The PDK used here is ASAP7 with modified .lib files: the timing, capacitance and power values were changed, while the .lef, .gds and wire RC files are unchanged. All results below are for the modified .lib, and differ from what the original PDK gives.

==> src/rtl/counter_pkg.sv <==
// Shared mode constants and bound-check helper for the modulo counter.
package counter_pkg;

  localparam int unsigned MODE_WRAP     = 0;
  localparam int unsigned MODE_SATURATE = 1;
  localparam int unsigned MODE_LEVEL    = 0;
  localparam int unsigned MODE_EDGE     = 1;

  localparam int unsigned MAX_WIDTH = 32;

  // True when a step in the given direction would leave the 0..max_value range.
  function automatic logic at_bound(input logic [MAX_WIDTH-1:0] value,
                                    input logic                 up,
                                    input logic [MAX_WIDTH-1:0] max_value);
    return up ? (value == max_value) : (value == '0);
  endfunction

endpackage

==> src/rtl/edge_detect.sv <==
// Registers a level and flags its rising edge; the register clears on reset.
module edge_detect (
  input  logic clk,
  input  logic rst,
  input  logic i_sig,
  output logic o_rise
);

  logic r_sig_q;

  always_ff @(posedge clk or posedge rst) begin
    if (rst) r_sig_q <= 1'b0;
    else     r_sig_q <= i_sig;
  end

  assign o_rise = i_sig & ~r_sig_q;

endmodule

==> src/rtl/mod_counter.sv <==
// Up/down modulo counter with wrap or saturate at 0..MAX_VALUE.
// Define MOD_COUNTER_LOAD_EN to add the load / load_value parallel-load ports.
module mod_counter
  import counter_pkg::*;
#(
  parameter int unsigned     WIDTH     = 4,
  parameter longint unsigned MAX_VALUE = (64'd1 << WIDTH) - 64'd1,
  parameter int unsigned     SATURATE  = MODE_WRAP,
  parameter int unsigned     EDGE_MODE = MODE_EDGE
) (
  input  logic             clk,
  input  logic             reset,
  input  logic             enable,
  input  logic             up,
  input  logic             clear,
`ifdef MOD_COUNTER_LOAD_EN
  input  logic             load,
  input  logic [WIDTH-1:0] load_value,
`endif
  output logic [WIDTH-1:0] count,
  output logic             tc,
  output logic             wrap
);

  localparam logic [WIDTH-1:0] MAX_CNT = WIDTH'(MAX_VALUE);

  generate
    if (WIDTH < 1 || WIDTH > MAX_WIDTH) begin : g_bad_width
      $error("mod_counter: WIDTH must be within 1..32");
    end
    if (MAX_VALUE > ((64'd1 << WIDTH) - 64'd1)) begin : g_bad_max
      $error("mod_counter: MAX_VALUE exceeds 2**WIDTH-1");
    end
  endgenerate

  logic [WIDTH-1:0] r_count;
  logic [WIDTH-1:0] w_count_nxt;
  logic             r_wrap;
  logic             w_wrap_nxt;
  logic             w_rise;
  logic             w_step;
  logic             w_at_bound;

  edge_detect u_edge_detect (
    .clk    (clk),
    .rst    (reset),
    .i_sig  (enable),
    .o_rise (w_rise)
  );

  assign w_step     = (EDGE_MODE == MODE_EDGE) ? w_rise : enable;
  assign w_at_bound = at_bound(32'(r_count), up, 32'(MAX_VALUE));

`ifdef MOD_COUNTER_LOAD_EN
  logic [WIDTH-1:0] w_load_val;
  assign w_load_val = (64'(load_value) > MAX_VALUE) ? MAX_CNT : load_value;
`endif

  // Next count: clear beats load beats step; only a bound crossing in wrap mode pulses wrap.
  always_comb begin
    w_count_nxt = r_count;
    w_wrap_nxt  = 1'b0;
    if (clear) begin
      w_count_nxt = '0;
    end
`ifdef MOD_COUNTER_LOAD_EN
    else if (load) begin
      w_count_nxt = w_load_val;
    end
`endif
    else if (w_step) begin
      if (!w_at_bound) begin
        w_count_nxt = up ? (r_count + WIDTH'(1)) : (r_count - WIDTH'(1));
      end else if (SATURATE == MODE_WRAP) begin
        w_count_nxt = up ? '0 : MAX_CNT;
        w_wrap_nxt  = 1'b1;
      end
    end
  end

  always_ff @(posedge clk or posedge reset) begin
    if (reset) begin
      r_count <= '0;
      r_wrap  <= 1'b0;
    end else begin
      r_count <= w_count_nxt;
      r_wrap  <= w_wrap_nxt;
    end
  end

  assign count = r_count;
  assign wrap  = r_wrap;
  assign tc    = w_at_bound;

endmodule

==> config.mk <==
export PLATFORM = asap7
export DESIGN_NAME = mod_counter
export DESIGN_NICKNAME = d
export VERILOG_FILES = /design/src/rtl/counter_pkg.sv /design/src/rtl/edge_detect.sv /design/src/rtl/mod_counter.sv
export SDC_FILE = /design/constraint.sdc
export NUM_CORES = 1
export LEC_CHECK = 0
export BC_NLDM_LIB_FILES = /design/modified/asap7sc7p5t_AO_RVT_FF_nldm_211120.lib /design/modified/asap7sc7p5t_INVBUF_RVT_FF_nldm_220122.lib /design/modified/asap7sc7p5t_OA_RVT_FF_nldm_211120.lib /design/modified/asap7sc7p5t_SIMPLE_RVT_FF_nldm_211120.lib /design/modified/asap7sc7p5t_SEQ_RVT_FF_nldm_220123.lib
export BUFFER_PORTS_ARGS = -buffer_cell BUFx2_ASAP7_75t_R
export CORE_AREA = 1.2 1.2 5.3 5.5
export CORNER = BC
export DETAILED_ROUTE_END_ITERATION = 7
export DIE_AREA = 0 0 6.5 6.7
export SLEW_MARGIN = 20
export SYNTH_ARGS = -nofsm -noshare
export SYNTH_HDL_FRONTEND = slang
export SYNTH_SLANG_ARGS = --single-unit
==> constraint.sdc <==
# times in ps, capacitances in fF
create_clock -name clk -period 317 [get_ports clk]
set_input_delay 63.4 -clock clk [delete_from_list [all_inputs] [get_ports clk]]
set_output_delay 63.4 -clock clk [all_outputs]
set_load 2 [all_outputs]
==> asap7_excerpts/config.mk <==
# Excerpt of asap7/config.mk
# The design's config.mk overrides what is set with ?=.
export DONT_USE_CELLS          = *x1p*_ASAP7* *xp*_ASAP7*
export DONT_USE_CELLS          += SDF* ICG*
export PLACE_DENSITY ?= 0.60
export MIN_ROUTING_LAYER       ?= M2
export MIN_CLK_ROUTING_LAYER   ?= M4
export MAX_ROUTING_LAYER       ?= M7
==> asap7_excerpts/tech.lef <==
# Excerpt of asap7/lef/asap7_tech_1x_201209.lef
LAYER M2
  TYPE ROUTING ;
  DIRECTION HORIZONTAL ;
  WIDTH 0.018 ;
  PITCH 0.045 0.036 ;
END M2
LAYER M3
  TYPE ROUTING ;
  DIRECTION VERTICAL ;
  PITCH 0.036 ;
  WIDTH 0.018 ;
END M3
LAYER M4
  TYPE ROUTING ;
  DIRECTION HORIZONTAL ;
  PITCH 0.048 ;
  WIDTH 0.024 ;
END M4
LAYER M5
  TYPE ROUTING ;
  DIRECTION VERTICAL ;
  PITCH 0.048 ;
  WIDTH 0.024 ;
END M5
LAYER M6
  TYPE ROUTING ;
  DIRECTION HORIZONTAL ;
  PITCH 0.064 ;
  WIDTH 0.032 ;
END M6
LAYER M7
  TYPE ROUTING ;
  DIRECTION VERTICAL ;
  PITCH 0.064 ;
  WIDTH 0.032 ;
  TYPE ROUTING ;
  DIRECTION VERTICAL ;
END M7
# Excerpt of asap7/lef/asap7sc7p5t_28_R_1x_220121a.lef
SITE asap7sc7p5t
  CLASS CORE ;
  SIZE 0.054 BY 0.270 ;
END asap7sc7p5t
==> asap7_excerpts/setRC.tcl <==
# Excerpt of asap7/setRC.tcl
# kohm/um and fF/um, for estimates until the routed wires are extracted.
set_layer_rc -layer M2 -resistance 4.62311E-02 -capacitance 1.84542E-01
set_layer_rc -layer M3 -resistance 3.63251E-02 -capacitance 1.53955E-01
set_layer_rc -layer M4 -resistance 2.03083E-02 -capacitance 1.89434E-01
set_layer_rc -layer M5 -resistance 1.93005E-02 -capacitance 1.71593E-01
set_layer_rc -layer M6 -resistance 1.18619E-02 -capacitance 1.76146E-01
set_layer_rc -layer M7 -resistance 1.25311E-02 -capacitance 1.47030E-01
set_wire_rc -signal -resistance 3.23151E-02 -capacitance 1.73323E-01
set_wire_rc -clock -resistance 5.13971E-02 -capacitance 1.44549E-01
==> asap7_excerpts/modified/cells.lib <==
/* Modified .lib (not the original ASAP7 values) */
/* An excerpt, not the whole library; the values are the modified ones that the flow read. Cells:
   for some kinds of gate, the type with the most total area after synthesis of run 1. It also
   covers part of the worst setup path after layout of run 1. Some of that path's arcs have their
   delay table, with only the index points near the path's slews and loads. Further tables are
   examples, with their first few index points only. Units and nominal conditions, the same in each
   file, are given once. Other cells, attributes and tables are omitted. */
/* /design/modified/asap7sc7p5t_AO_RVT_FF_nldm_211120.lib (modified) */
library (asap7sc7p5t_AO_RVT_FF_nldm_211120) {
  delay_model : table_lookup;
  capacitive_load_unit (1,ff);
  leakage_power_unit : "1pW";
  time_unit : "1ps";
  voltage_unit : "1V";
  input_threshold_pct_fall : 50;
  input_threshold_pct_rise : 50;
  nom_voltage : 0.77;
  output_threshold_pct_fall : 50;
  output_threshold_pct_rise : 50;
  slew_lower_threshold_pct_fall : 10;
  slew_lower_threshold_pct_rise : 10;
  slew_upper_threshold_pct_fall : 90;
  slew_upper_threshold_pct_rise : 90;
  lu_table_template (delay_template_7x7_x1) {
    variable_1 : input_net_transition;
    variable_2 : total_output_net_capacitance;
  }
  cell (AO21x2_ASAP7_75t_R) {
    area : 0.10206;
    pin (Y) {
      direction : output;
      function : "(A1 * A2) + (B)";
      timing () {
        related_pin : "A2";
        timing_sense : positive_unate;
        timing_type : combinational;
        cell_rise (delay_template_7x7_x1) {
          index_1 ("10, 20, 40, 80");
          index_2 ("1.44, 2.88, 5.76");
          values ( \
            "19.0621, 21.9298, 26.9655", \
            "22.0546, 24.9528, 29.9655", \
            "26.3826, 29.3273, 34.4477", \
            "31.9409, 34.9637, 40.0881" \
          );
        }
      }
    }
    pin (A1) {
      direction : input;
      capacitance : 0.681599;
    }
    pin (A2) {
      direction : input;
      capacitance : 0.699114;
    }
    pin (B) {
      direction : input;
      capacitance : 0.699392;
    }
  }
  cell (AO221x1_ASAP7_75t_R) {
    area : 0.1458;
    leakage_power () {
      value : 75.3051;
    }
    pin (Y) {
      direction : output;
      function : "(A1 * A2) + (B1 * B2) + (C)";
    }
    pin (A1) {
      direction : input;
      capacitance : 0.576838;
    }
    pin (A2) {
      direction : input;
      capacitance : 0.539233;
    }
    pin (B1) {
      direction : input;
      capacitance : 0.627479;
    }
    pin (B2) {
      direction : input;
      capacitance : 0.591345;
    }
    pin (C) {
      direction : input;
      capacitance : 0.587853;
    }
  }
}
/* /design/modified/asap7sc7p5t_INVBUF_RVT_FF_nldm_220122.lib (modified) */
library (asap7sc7p5t_INVBUF_RVT_FF_nldm_211120) {
  lu_table_template (delay_template_7x7_x1) {
    variable_1 : input_net_transition;
    variable_2 : total_output_net_capacitance;
  }
  cell (BUFx2_ASAP7_75t_R) {
    area : 0.0729;
    pin (Y) {
      direction : output;
      function : "A";
      timing () {
        related_pin : "A";
        timing_sense : positive_unate;
        timing_type : combinational;
        cell_rise (delay_template_7x7_x1) {
          index_1 ("10, 20");
          index_2 ("1.44, 2.88");
          values ( \
            "17.5375, 20.3519", \
            "20.8714, 23.6682" \
          );
        }
      }
    }
    pin (A) {
      direction : input;
      capacitance : 0.588583;
    }
  }
  cell (INVx1_ASAP7_75t_R) {
    area : 0.04374;
    leakage_power () {
      value : 18.2651;
    }
    pin (Y) {
      direction : output;
      function : "!A";
    }
    pin (A) {
      direction : input;
      capacitance : 0.64953;
    }
  }
  cell (INVx3_ASAP7_75t_R) {
    area : 0.0729;
    pin (Y) {
      direction : output;
      function : "!A";
      timing () {
        related_pin : "A";
        timing_sense : negative_unate;
        timing_type : combinational;
        cell_rise (delay_template_7x7_x1) {
          index_1 ("40, 80");
          index_2 ("1.44, 2.88, 5.76");
          values ( \
            "9.76359, 12.9142, 17.7926", \
            "13.1849, 17.3405, 23.9334" \
          );
        }
      }
    }
    pin (A) {
      direction : input;
      capacitance : 1.86148;
    }
  }
}
/* /design/modified/asap7sc7p5t_OA_RVT_FF_nldm_211120.lib (modified) */
library (asap7sc7p5t_OA_RVT_FF_nldm_211120) {
  lu_table_template (delay_template_7x7_x1) {
    variable_1 : input_net_transition;
    variable_2 : total_output_net_capacitance;
  }
  cell (OA211x2_ASAP7_75t_R) {
    area : 0.11664;
    leakage_power () {
      value : 78.0077;
    }
    pin (Y) {
      direction : output;
      function : "(A1 * B * C) + (A2 * B * C)";
      timing () {
        related_pin : "A1";
        timing_sense : positive_unate;
        timing_type : combinational;
        cell_rise (delay_template_7x7_x1) {
          index_1 ("5, 10, 20");
          index_2 ("1.44, 2.88");
          values ( \
            "21.6821, 24.9127", \
            "23.2721, 26.3956", \
            "26.3336, 29.5328" \
          );
        }
      }
    }
    pin (A1) {
      direction : input;
      capacitance : 0.584459;
    }
    pin (A2) {
      direction : input;
      capacitance : 0.616053;
    }
    pin (B) {
      direction : input;
      capacitance : 0.471978;
    }
    pin (C) {
      direction : input;
      capacitance : 0.483042;
    }
  }
}
/* /design/modified/asap7sc7p5t_SIMPLE_RVT_FF_nldm_211120.lib (modified) */
library (asap7sc7p5t_SIMPLE_RVT_FF_nldm_250407) {
  lu_table_template (delay_template_7x7) {
    variable_1 : input_net_transition;
    variable_2 : total_output_net_capacitance;
  }
  power_lut_template (power_template_7x7) {
    variable_1 : input_transition_time;
    variable_2 : total_output_net_capacitance;
  }
  cell (AND2x4_ASAP7_75t_R) {
    area : 0.1458;
    cell_leakage_power : 106.014;
    leakage_power () {
      value : 106.014;
    }
    pin (Y) {
      direction : output;
      function : "(A * B)";
      internal_power () {
        related_pin : "B";
        rise_power (power_template_7x7) {
          index_1 ("5, 10");
          index_2 ("2.88, 5.76");
          values ( \
            "1.74154, 1.8003", \
            "1.71582, 1.77204" \
          );
        }
      }
    }
    pin (A) {
      direction : input;
      capacitance : 1.11701;
    }
    pin (B) {
      direction : input;
      capacitance : 1.07643;
    }
  }
  cell (AND4x2_ASAP7_75t_R) {
    area : 0.11664;
    pin (Y) {
      direction : output;
      function : "(A * B * C * D)";
      timing () {
        related_pin : "A";
        timing_sense : positive_unate;
        timing_type : combinational;
        cell_rise (delay_template_7x7) {
          index_1 ("10, 20");
          index_2 ("1.44, 2.88, 5.76");
          values ( \
            "46.284, 52.338, 62.1903", \
            "51.1623, 57.2046, 67.0399" \
          );
        }
      }
    }
    pin (A) {
      direction : input;
      capacitance : 0.65028;
    }
    pin (B) {
      direction : input;
      capacitance : 0.607506;
    }
    pin (C) {
      direction : input;
      capacitance : 0.605253;
    }
    pin (D) {
      direction : input;
      capacitance : 0.622807;
    }
  }
  cell (FAx1_ASAP7_75t_R) {
    area : 0.20412;
    cell_leakage_power : 141.067;
    leakage_power () {
      value : 141.067;
    }
    pin (CON) {
      direction : output;
      function : "(!A * !B) + (!A * !CI) + (!B * !CI)";
      timing () {
        related_pin : "A";
        timing_sense : negative_unate;
        timing_type : combinational;
        cell_rise (delay_template_7x7) {
          index_1 ("5, 10, 20");
          index_2 ("0.72, 1.44, 2.88");
          values ( \
            "16.5744, 21.0347, 29.8572", \
            "18.1725, 22.6477, 31.4964", \
            "21.0958, 25.5708, 34.4418" \
          );
        }
      }
    }
    pin (SN) {
      direction : output;
      function : "(A * B * !CI) + (A * !B * CI) + (!A * B * CI) + (!A * !B * !CI)";
    }
    pin (A) {
      direction : input;
      capacitance : 1.71636;
    }
    pin (B) {
      direction : input;
      capacitance : 1.88326;
    }
    pin (CI) {
      direction : input;
      capacitance : 1.38708;
    }
  }
  cell (NOR2x1_ASAP7_75t_R) {
    area : 0.08748;
    cell_leakage_power : 36.6983;
    leakage_power () {
      value : 36.6983;
    }
    pin (Y) {
      direction : output;
      function : "(!A * !B)";
      timing () {
        related_pin : "A";
        timing_sense : negative_unate;
        timing_type : combinational;
        cell_rise (delay_template_7x7) {
          index_1 ("5, 10");
          index_2 ("0.72, 1.44");
          values ( \
            "10.7772, 13.7777", \
            "12.713, 15.8093" \
          );
        }
      }
    }
    pin (A) {
      direction : input;
      capacitance : 1.04586;
    }
    pin (B) {
      direction : input;
      capacitance : 1.06002;
    }
  }
  cell (TIEHIx1_ASAP7_75t_R) {
    area : 0.04374;
    cell_leakage_power : 0.622689;
    leakage_power () {
      value : 0.622689;
    }
    pin (H) {
      direction : output;
      function : "1";
    }
  }
  cell (XNOR2x2_ASAP7_75t_R) {
    area : 0.16038;
    cell_leakage_power : 91.0754;
    leakage_power () {
      value : 91.0754;
    }
    pin (Y) {
      direction : output;
      function : "(A * B) + (!A * !B)";
      timing () {
        related_pin : "A";
        timing_sense : non_unate;
        timing_type : combinational;
        cell_rise (delay_template_7x7) {
          index_1 ("5, 10");
          index_2 ("1.44, 2.88");
          values ( \
            "28.2, 31.2837", \
            "29.7714, 32.8624" \
          );
        }
      }
      internal_power () {
        related_pin : "B";
        rise_power (power_template_7x7) {
          index_1 ("5, 10");
          index_2 ("1.44, 2.88");
          values ( \
            "2.46002, 2.49884", \
            "2.43652, 2.47302" \
          );
        }
      }
    }
    pin (A) {
      direction : input;
      capacitance : 1.07142;
    }
    pin (B) {
      direction : input;
      capacitance : 1.0042;
    }
  }
}
/* /design/modified/asap7sc7p5t_SEQ_RVT_FF_nldm_220123.lib (modified) */
library (asap7sc7p5t_SEQ_RVT_FF_nldm_220123) {
  lu_table_template (delay_template_7x7) {
    variable_1 : input_net_transition;
    variable_2 : total_output_net_capacitance;
  }
  power_lut_template (passive_power_template_7x1) {
    variable_1 : input_transition_time;
  }
  cell (DFFASRHQNx1_ASAP7_75t_R) {
    area : 0.37908;
    leakage_power () {
      value : 118.216;
    }
    pin (QN) {
      direction : output;
      function : "IQN";
      timing () {
        related_pin : "CLK";
        timing_sense : non_unate;
        timing_type : rising_edge;
        cell_fall (delay_template_7x7) {
          index_1 ("10, 20, 40");
          index_2 ("1.44, 2.88, 5.76");
          values ( \
            "66.3251, 76.3053, 91.5213", \
            "70.7428, 80.7366, 95.9534", \
            "77.2947, 87.274, 102.503" \
          );
        }
      }
    }
    pin (CLK) {
      direction : input;
      capacitance : 0.523278;
      internal_power () {
        when : "(!D * !RESETN * !SETN * !QN)";
        rise_power (passive_power_template_7x1) {
          index_1 ("5, 10");
          values ( \
            "0.337845, 0.332957" \
          );
        }
      }
    }
    pin (D) {
      direction : input;
      capacitance : 0.648366;
    }
    pin (RESETN) {
      direction : input;
      capacitance : 0.835025;
    }
    pin (SETN) {
      direction : input;
      capacitance : 1.21104;
    }
    ff (IQN,IQNN) {
      clear : "!SETN";
      clocked_on : "CLK";
      next_state : "!D";
      preset : "!RESETN";
    }
  }
}
# results with the modified .lib
## The excerpt's cells in the synthesized netlist of run 1

Instances and area:

| cell type | number | area (um^2) |
|---|---|---|
| DFFASRHQNx1 | 6 | 2.274 |
| XNOR2x2 | 2 | 0.321 |
| AND2x4 | 2 | 0.292 |
| AND4x2 | 2 | 0.233 |
| FAx1 | 1 | 0.204 |
| INVx1 | 4 | 0.175 |
| AO221x1 | 1 | 0.146 |
| INVx3 | 2 | 0.146 |
| OA211x2 | 1 | 0.117 |
| AO21x2 | 1 | 0.102 |
| NOR2x1 | 1 | 0.087 |
| TIEHIx1 | 1 | 0.044 |
| other types (9) | 10 | 0.962 |
| all cells | 34 | 5.103 |

## Slew, load and delay along the final worst setup path of run 1

With extracted wires. A load is pins plus wire; the timer also models wire resistance, so a delay can differ from the table's value at that load.

| start of the path | value |
|---|---|
| path kind | flip-flop to output port |
| clock arrival at the launching flip-flop | 33.1 ps |

Arc by arc:

| cell type | arc | edge in and out | wire delay to the input (ps) | input slew (ps) | load (fF) | cell delay (ps) |
|---|---|---|---|---|---|---|
| DFFASRHQNx1 | CLK -> QN | rise -> fall | 0.0 | 11.9 | 5.76 | 92.1 |
| INVx3 | A -> Y | fall -> rise | 0.3 | 65.5 | 2.15 | 13.8 |
| AND4x2 | A -> Y | rise -> rise | 0.1 | 16.9 | 2.80 | 55.3 |
| AO21x2 | A2 -> Y | rise -> rise | 0.2 | 30.0 | 1.82 | 24.9 |
| BUFx2 | A -> Y | rise -> rise | 0.2 | 11.6 | 2.15 | 19.4 |

| at the end point | value |
|---|---|
| data arrival time | 239.6 ps |
| data required time | 253.6 ps |
| slack | 14.0 ps |

# results with the modified .lib
==> reports/metrics.cfg, run 1 <==
[status]
outcome=completed

[global_routing]
grt_max_degree=7
globalRouteOverflowTotal=0
first_global_vias=375
groute.usage.overall_pct=2.96
wire_length_of_the_first_global_routing_pass_um=148

[yosys]
post_synth_inst_count=34
yosys-top-cells-count=DFFASRHQNx1_ASAP7_75t_R (6), INVx1_ASAP7_75t_R (4)
syn_area_per_cell_sq_um=0.150
synth-seq-cells=6
post-synth-top-area-fraction_pct=44.6
synth_async_sr_flop_share_pct=100
synth_top_flop_cell=DFFASRHQNx1_ASAP7_75t_R
synth_most_common_cell=DFFASRHQNx1_ASAP7_75t_R
synth_unique_cells=21
synth_top_cells_by_area=DFFASRHQNx1_ASAP7_75t_R (45%), XNOR2x2_ASAP7_75t_R (6.3%), AND2x4_ASAP7_75t_R (5.7%)
synth_top_area_cell=DFFASRHQNx1_ASAP7_75t_R
synth.yosys.seq_area_share_pct=44.6
syn_area_sq_um=5.10
yosys_warnings=1

[critical_path]
worstPathArrival_ps=240
path_max_fanout=5
critPathLaunchType=flip-flop
reg2reg_from=count[0]
timing_worst_setup_path_type=flip-flop to output port
crit_path_start=count[0]
critPathCaptureType=output port
timing.reg2reg.setup_slack_ps=33
critPathCapture=tc
worstPathRequired_ps=254
r2r.worst_path.cells=5
worst_r2r_endpoint=count[2]

[sta]
report.final.setup_viol=0
post-route-min-period_ps=303
maxSlewViolCount=0
max_freq_ghz=3.30
clock_skew_ps=1.44
setup-tns-final_ps=0
rsz_0062_raised_after_global_routing=false
slew_headroom_pct=78.0
tightest_slew_ps=70.3
finalCritPeriodShare_pct=95.6
hold_violations=0

[finish]
area_growth_pct=40.0
antennaDiodeCount=0
num-nets-final=60
fillCellCount=92
layout_cell_share_with_drive_strength_beyond_1_pct=53.8
design_area_sq_um=7.14

[floorplan]
die_h_um=6.70
floorplan.die.width_um=6.50
floorplan.initialDensity_pct=31.1
core_area_sq_um=16.4
fp.dieArea_sq_um=43.6
boundaryPins=11
placementRows=15

[power]
power_per_cell_area_nw_per_um2=10100
fin_total_pwr_w=0.0000725
peak_supply_drop_v=0.00216
power.leakage_nw=2.22

[clock_network]
post_cts_resize_count=0
cts_tree=done
number_of_clock_sinks=6
clock_latency_reported_for_the_late_side_of_the_worst_skew_pair_ps=33
ctsHtreeMaxLevel=1
cts_root_buffer=BUFx2_ASAP7_75t_R
cts.repair_timing.setup_buffer_count=0
clock_transition_at_path_regs_ps=12
cts_hold_repair.buffers=0
cts_buffers=3
clk_path_buf_depth=2

[drt]
vias=385
total_wire_length_after_detailed_routing_um=91
routedWlPerCell_um=1.11
vias_per_cell=4.70
drc_marker_count_from_the_first_detailed_route_iteration=0
post-route-drc-count=0
drt_first_pass_iters=1
final_antenna_net_count=0

[min_path]
hp-class=primary input to asynchronous set/reset pin

[placed_design]
portBuffers=10
final_estimated_routing_congestion_in_global_placement=0.451
detailedPlacementHpwl_um=72.7
place_area_sq_um=6.93

[job]
cap_viol_max_count=0

state kept, by name (all words and copies together), names as in the netlist:
signal	count
count	4
u_edge_detect.r_sig_q	1
wrap	1
metal layers:
layer / vias to the layer above / routed length (um) / track usage, %
M2: 213 / 35 / 5.26
M5: 0 / 7 / 1.85
M3: 24 / 37 / 5.18
M6: 0 / 0 / 0
M1: 141 / - / -
M7: - / 0 / 0
M4: 7 / 11 / 2.52
critical path, stage by stage, from the launching register on:
cell	delay, ps
DFFASRHQNx1_ASAP7_75t_R	92
INVx3_ASAP7_75t_R	14
AND4x2_ASAP7_75t_R	55
AO21x2_ASAP7_75t_R	25
BUFx2_ASAP7_75t_R	19
area by class of cell:
class / instances / area [sq um] / share of cell area, %
Timing Repair Buffer: 10 / 0.729 / 10.2
Sequential cell: 6 / 2.27 / 31.8
Tap cell: 30 / 0.875 / 12.2
Inverter: 8 / 0.467 / 6.53
Multi-Input combinational cell: 19 / 2.32 / 32.4
Clock buffer: 3 / 0.219 / 3.06
Tie cell: 6 / 0.262 / 3.67
layout by cell type, fill, tap and decap left out, types with 2 or more instances in the layout:
cell type,instances
AND2x2_ASAP7_75t_R,2
AND2x4_ASAP7_75t_R,2
AND4x2_ASAP7_75t_R,2
BUFx2_ASAP7_75t_R,13
DFFASRHQNx1_ASAP7_75t_R,6
INVx1_ASAP7_75t_R,4
INVx3_ASAP7_75t_R,2
TIEHIx1_ASAP7_75t_R,6
XNOR2x2_ASAP7_75t_R,2
through the flow:
| step | hold WS, ps | utilization [%] | instances | setup WS, ps |
|---|---|---|---|---|
| finish | 25.7 | 43.6 | 82 | 14.0 |
| global route | 26.0 | 43.6 | 82 | 5.62 |
| CTS | 25.5 | 43.6 | 82 | 12.7 |
| detailed placement | 62.9 | 42.2 | 79 | 35.4 |
| global placement | 62.6 | 42.2 | 79 | 37.0 |
| floorplan | 47.6 | - | 39 | 41.1 |
worst min-delay path by stage:
stage                                        to  startpoint
after global placement                 count[3]       reset
final                                  count[3]       reset
after global routing                   count[3]       reset
after floorplan           u_edge_detect.r_sig_q      enable
after CTS                              count[3]       reset
after detailed placement               count[3]       reset
kinds of logic (layout without fill, tap and decap cells):
kind of cell             after synthesis  count (layout)  synth area share [%]
AO/OA/AOI/OAI                          6               6                  13.7
buffers and inverters                  8              21                  9.14
XOR/XNOR                               2               2                  6.29
adder cells (fa/ha/maj)                1               1                  4.00
AND/OR/NAND/NOR                       10              10                  21.4
other                                  1               6                 0.857
flip-flops                             6               6                  44.6
power by group:
group / switching (W) / internal [W]
logic: 0.00000885 / 0.0000149
clock network: 0.0000107 / 0.0000143
registers: 0.00000263 / 0.0000211
Note: power is estimated with default switching activity, not from simulation.
==> run 2, diff against run 1 <==
- clock period: 317 -> 270 ps (I/O delays scaled with it)
# results with the modified .lib
==> run 2 against run 1 <==
Cell count increased by 7.3%. Non-clock buffer count increased by 6. Global-route usage decreased by 0.22 points. Worst hold slack got worse by 9.3 ps. Clock skew decreased by 0.24 ps. Cell area increased by 7.6%. Largest power group is now combinational cells. Routed wire length decreased by 6.6%. The run now ends with setup timing unresolved. Critical path depth increased by 1. Power increased by 20%. Sequential share of layout area decreased by 2.2 points. Setup slack got worse by 23 ps. Via count decreased by 4.4%.
==> reports/metrics.cfg, run 2 (synthesized netlist as in run 1, its figures left out) <==
[placed_design]
place_area_sq_um=7.10  ; +2.5%
portBuffers=10  ; unchanged
numPlacedInstances=81  ; +2.5%
final_estimated_routing_congestion_in_global_placement=0.458  ; +1.6%
detailedPlacementHpwl_um=74.2  ; +2.1%

[critical_path]
critPathLaunchType=flip-flop
reg2reg_from=count[0]
critical_path.slowest_cell=DFFASRHQNx1_ASAP7_75t_R
critPathTopFamily=flip-flops
cp_slowest_stage_delay_ps=72  ; -20 ps
path_max_fanout=3  ; -2
critPathCaptureType=output port
critical_path_cell_sequence=BUFx3 -> INVx2 -> AND4x2 -> AO21x2 -> BUFx3
worstPathArrival_ps=225  ; -15 ps
timing.critical_path.buf_inv=3  ; +1
worstPathRequired_ps=216  ; -38 ps
crit_path_start=count[1]
timing_worst_setup_path_type=flip-flop to output port
crit_top_cell=BUFx3_ASAP7_75t_R

[power]
swShare_pct=28.7  ; -2.0 points
peak_supply_drop_v=0.00194  ; -11%
seq_power_share_pct=30.0  ; -2.7 points
power_per_cell_area_nw_per_um2=11300  ; +12%
power.leakage_nw=2.65  ; +19%
power.clock.fraction_pct=31.6  ; -2.9 points
reported_net_switching_power_w=0.0000250  ; +13%
comb_power_share_pct=38.4  ; +5.6 points
p_int_w=0.0000622  ; +24%

[sta]
report.final.setup_viol=1  ; +1
clock_skew_ps=1.20  ; -0.240 ps
rsz_0062_raised_after_global_routing=true
post-route-min-period_ps=279
tightest_slew_ps=45.2  ; -25.1 ps
hold_violations=0  ; unchanged
max_freq_ghz=3.59
fin_ws_ps=-8.86  ; -22.9 ps
maxSlewViolCount=0  ; unchanged
slew_headroom_pct=85.9  ; +7.9 points
setup-tns-final_ps=-8.86  ; -8.86 ps
fin_hold_ws_ps=16.4  ; -9.30 ps
finalCritPeriodShare_pct=103

[drt]
routedWlPerCell_um=0.966  ; -13%
vias_per_cell=4.18  ; -11%
drt_first_pass_iters=2  ; +1
vias=368  ; -4.4%
m4_wire_length_um=6  ; -45%
post-route-drc-count=0  ; unchanged
final_antenna_net_count=0  ; unchanged
drc_marker_count_from_the_first_detailed_route_iteration=1  ; +1
wirelength_m2_um=31  ; -11%
dr_wl_m3_um=37  ; unchanged
total_wire_length_after_detailed_routing_um=85  ; -6.6%

[finish]
area_growth_pct=50.6
final-seq-area_sq_um=2.27  ; unchanged
multi_input_area_sq_um=2.32  ; unchanged
design_area_sq_um=7.68  ; +7.6%
layout_common_cells=BUFx2_ASAP7_75t_R (12), BUFx3_ASAP7_75t_R (7), DFFASRHQNx1_ASAP7_75t_R (6), TIEHIx1_ASAP7_75t_R (6), INVx1_ASAP7_75t_R (4)
flip_flop_count_of_the_largest_register_all_copies_and_words_added=4  ; unchanged
layout_cell_share_with_drive_strength_beyond_1_pct=58.6  ; +4.8 points
mostFrequentLayoutCell=BUFx2_ASAP7_75t_R
fillCellCount=81  ; -12%
layout.cells.non_filler=88  ; +7.3%
num-nets-final=66  ; +10%
utilization_pct=46.8  ; +3.3 points
antennaDiodeCount=0  ; unchanged

[global_routing]
globalRouteOverflowTotal=0  ; unchanged
wire_length_of_the_first_global_routing_pass_um=141  ; -4.7%
grt_max_degree=7  ; unchanged
groute.usage.overall_pct=2.74  ; -0.22 points
first_global_vias=380  ; +1.3%

[clock_network]
clk_path_buf_depth=2  ; unchanged
clock_transition_at_path_regs_ps=10  ; about the same
cts_buffers=3  ; unchanged
ctsHtreeMaxLevel=1  ; unchanged
number_of_clock_sinks=6  ; unchanged
clock_latency_reported_for_the_late_side_of_the_worst_skew_pair_ps=32  ; about the same
cts_root_buffer=BUFx2_ASAP7_75t_R
cts_tree=done

[floorplan]
boundaryPins=11  ; unchanged
core_area_sq_um=16.4  ; unchanged
floorplan.die.width_um=6.50  ; unchanged
floorplan.initialDensity_pct=31.1  ; unchanged
die_h_um=6.70  ; unchanged
placementRows=15  ; unchanged
fp.dieArea_sq_um=43.6  ; unchanged

[status]
failed_checks=setup timing
outcome=finished, violations left

[min_path]
hp-class=primary input to asynchronous set/reset pin

[job]
cap_viol_max_count=0  ; unchanged

==> run 2: worst reg2reg max path: stages (launching register included) <==
cell and delay, ps:
DFFASRHQNx1_ASAP7_75t_R 68, BUFx3_ASAP7_75t_R 25, FAx1_ASAP7_75t_R 20, XNOR2x2_ASAP7_75t_R 37, AND3x1_ASAP7_75t_R 36, XNOR2x2_ASAP7_75t_R 33, AND2x4_ASAP7_75t_R 26
==> run 2: per-layer routing <==
layer	vias up	part of all wire, %	global-route usage, %
M2	191	36	4.40
M7	-	0	0
M6	0	0	0
M3	16	44	5.26
M5	0	12	3.09
M4	9	7.1	0.970
M1	152	-	-
==> run 2: what timing repair did <==
action,in CTS,in global routing
gates resized for setup,1,0
endpoints found under the setup margin,1,1
hold buffers,0,0
pin swaps,2,0
setup buffers,4,0
==> run 2: cell type report <==
class,instances,area share [%]
flip-flops and latches,6,29.6
well taps,30,11.4
repair buffers,16,16.5
tie cells,6,3.42
inverters,8,6.07
clock buffers,3,2.85
multi-input cells,19,30.2
==> run 2: final timing paths <==
check,endpoint,slack [ps],depth (start not counted)
worst max register to register,count[2],5,6
worst max-delay path,tc,-9,5
min in group clk,u_edge_detect.r_sig_q,22,1
worst min register to register,count[1],82,2
max in group asynchronous,count[2],240,2
worst min-delay path,wrap,16,2
==> run 2: power by group through the flow <==
stage / logic [W] / clock network, W / registers, W
floorplan: 0.0000214 / 0 / 0.0000280
global placement: 0.0000299 / 0 / 0.0000275
detailed placement: 0.0000298 / 0 / 0.0000276
CTS: 0.0000336 / 0.0000279 / 0.0000262
global route: 0.0000347 / 0.0000289 / 0.0000263
finish: 0.0000334 / 0.0000276 / 0.0000262
==> run 2: through the flow <==
stage / total power [W] / setup WS [ps]
2_1_floorplan: 0.0000494 / 0.376
3_3_place_gp: 0.0000574 / 13.4
3_5_place_dp: 0.0000574 / 11.9
4_1_cts: 0.0000877 / -10.3
5_1_grt: 0.0000899 / -16.6
6_report: 0.0000872 / -8.86
==> run 3, diff against run 2 <==
- CELL_PAD_IN_SITES_DETAIL_PLACEMENT: default -> 1
- CELL_PAD_IN_SITES_GLOBAL_PLACEMENT: default -> 2
- CORE_AREA: 1.2 1.2 5.3 5.5 -> default
- CORE_MARGIN: default -> 1.2
- CORE_UTILIZATION: default -> 28
- DIE_AREA: 0 0 6.5 6.7 -> default
- PLACE_DENSITY_LB_ADDON: default -> 0.1
# results with the modified .lib
==> run 3 against run 2 <==
The flow still finishes with violations (setup timing). Fmax grew 0.47%. Sequential power is essentially flat. Cell count grew 2.3%. Clock skew grew 0.21 ps. Flip-flop and latch count is the same. Clock power grew 1%. Combinational power grew 6.3%. First-iteration DRC count grew to 10 times the previous value. Non-clock buffer count grew 2. Worst hold slack lost 0.71 ps. Routed wire length grew 34%. Global-route usage grew 0.89 points. Critical path type unchanged. Critical endpoint unchanged.
==> reports/metrics.cfg, run 3 (synthesized netlist as in run 1, its figures left out) <==
[finish]
num-nets-final=68  ; +3.0%
area_growth_pct=54.0
layout_cell_share_with_drive_strength_beyond_1_pct=60.0  ; +1.4 points
antennaDiodeCount=0  ; unchanged
layout_common_cells=BUFx2_ASAP7_75t_R (12), BUFx3_ASAP7_75t_R (9), DFFASRHQNx1_ASAP7_75t_R (6), TIEHIx1_ASAP7_75t_R (6), INVx1_ASAP7_75t_R (4)
mostFrequentLayoutCell=BUFx2_ASAP7_75t_R
flip_flop_count_of_the_largest_register_all_copies_and_words_added=4  ; unchanged
fillCellCount=126  ; +56%

[clock_network]
clock_transition_at_path_regs_ps=11  ; about the same
ctsHtreeMaxLevel=1  ; unchanged
cts_buffers=3  ; unchanged
cts_tree=done
clk_path_buf_depth=2  ; unchanged
number_of_clock_sinks=6  ; unchanged
cts_root_buffer=BUFx2_ASAP7_75t_R
cts_hold_repair.buffers=0  ; unchanged
clock_latency_reported_for_the_late_side_of_the_worst_skew_pair_ps=33  ; about the same

[critical_path]
timing_worst_setup_path_type=flip-flop to output port
critPathLaunchType=flip-flop
worst_r2r_endpoint=count[2]
worstPathRequired_ps=216  ; about the same
reg2reg_from=count[1]
r2r.worst_path.cells=6  ; unchanged
timing.reg2reg.setup_slack_ps=5  ; about the same
critPathCaptureType=output port
path_max_fanout=3  ; unchanged
worstPathArrival_ps=224  ; about the same

[global_routing]
first_global_vias=446  ; +17%
grt_max_degree=7  ; unchanged
wire_length_of_the_first_global_routing_pass_um=186  ; +32%
globalRouteOverflowTotal=0  ; unchanged
groute.usage.overall_pct=3.62  ; +0.89 points

[power]
power.leakage_nw=2.77  ; +4.7%
power_per_cell_area_nw_per_um2=11400  ; +0.64%
peak_supply_drop_v=0.00196  ; +0.95%
fin_total_pwr_w=0.0000897  ; +2.9%

[sta]
hold_violations=0  ; unchanged
report.final.setup_viol=1  ; unchanged
post-route-min-period_ps=278  ; -1.32 ps
fin_ws_ps=-7.55  ; +1.32 ps
tightest_slew_ps=48.2  ; +2.98 ps
max_freq_ghz=3.60  ; +0.47%
finalCritPeriodShare_pct=103  ; -0.49 points
fin_hold_ws_ps=15.7  ; -0.714 ps
maxSlewViolCount=0  ; unchanged
clock_skew_ps=1.42  ; +0.211 ps
slew_headroom_pct=84.9  ; -0.93 points
rsz_0062_raised_after_global_routing=true

[drt]
m4_wire_length_um=8  ; +33%
final_antenna_net_count=0  ; unchanged
wirelength_m2_um=40  ; +29%
total_wire_length_after_detailed_routing_um=114  ; +34%
post-route-drc-count=0  ; unchanged
drc_marker_count_from_the_first_detailed_route_iteration=10  ; +9
dr_wl_m3_um=55  ; +49%
vias=412  ; +12%
routedWlPerCell_um=1.27  ; +31%
vias_per_cell=4.58  ; +9.5%
drt_first_pass_iters=2  ; unchanged

[floorplan]
die_h_um=6.67  ; -0.46%
floorplan.initialDensity_pct=29.9  ; -1.2 points
placementRows=15  ; unchanged
fp.dieArea_sq_um=44.5  ; +2.1%
floorplan.die.width_um=6.67  ; +2.6%
core_area_sq_um=17.1  ; +4.0%
boundaryPins=11  ; unchanged

[status]
failed_checks=setup timing
outcome=finished, violations left

[placed_design]
final_estimated_routing_congestion_in_global_placement=0.448  ; -2.4%
detailedPlace.worstSlack_ps=8.74  ; -3.16 ps
portBuffers=10  ; unchanged
detailedPlacementHpwl_um=95.3  ; +28%

[min_path]
hp-class=primary input to asynchronous set/reset pin

[job]
cap_viol_max_count=0  ; unchanged

## run 3: metrics by stage
step	instances	util (%)	cell area [sq um]	TNS, ps
final	90	46.1	7.86	-7.55
after global routing	90	46.1	7.86	-13.7
after CTS	90	46.1	7.86	-7.13
after detailed placement	81	41.6	7.10	0
after global placement	81	41.6	7.10	0
after floorplan	39	-	5.32	0
## run 3: power breakdown
group          switching (W)  internal, W
Sequential        0.00000142    0.0000248
Combinational      0.0000136    0.0000219
Clock              0.0000113    0.0000167
## run 3: per-layer routing
layer / up-vias / GRT usage [%] / share of wire, %
M6: 0 / 0 / 0
M3: 18 / 7.45 / 48
M5: 0 / 3.39 / 7.9
M2: 229 / 5.91 / 35
M1: 156 / - / -
M4: 9 / 1.16 / 7.0
M7: - / 0 / 0
## run 3: worst max path at each step
| stage | startpoint | to | slack [ps] | cells past startpoint |
|---|---|---|---|---|
| final | count[1] | tc | -8 | 5 |
| after global routing | count[1] | tc | -14 | 5 |
| after CTS | count[0] | tc | -7 | 5 |
| after detailed placement | count[0] | tc | 9 | 5 |
| after global placement | count[0] | tc | 11 | 5 |
| after floorplan | count[0] | count[2] | 0.4 | 5 |
## run 3: repair_timing
action | 4_1_cts | 5_1_grt
setup buffers | 6 | 0
gates cloned | 0 | 0
gates resized for setup | 1 | 0
pin swaps | 2 | 5
setup endpoints to repair | 1 | 2
## run 3: layout make-up
type,instances,area (sq um),area share (%)
clock buffers,3,0.219,2.78
inverters,8,0.467,5.94
multi-input cells,19,2.32,29.5
flip-flops and latches,6,2.27,28.9
well taps,30,0.875,11.1
tie cells,6,0.262,3.34
repair buffers,18,1.44,18.4
## run 3: critical path, stage by stage, from the launching register on
cell and delay [ps]:
DFFASRHQNx1_ASAP7_75t_R 70, BUFx3_ASAP7_75t_R 27, INVx2_ASAP7_75t_R 8, AND4x2_ASAP7_75t_R 48, AO21x2_ASAP7_75t_R 21, BUFx3_ASAP7_75t_R 17
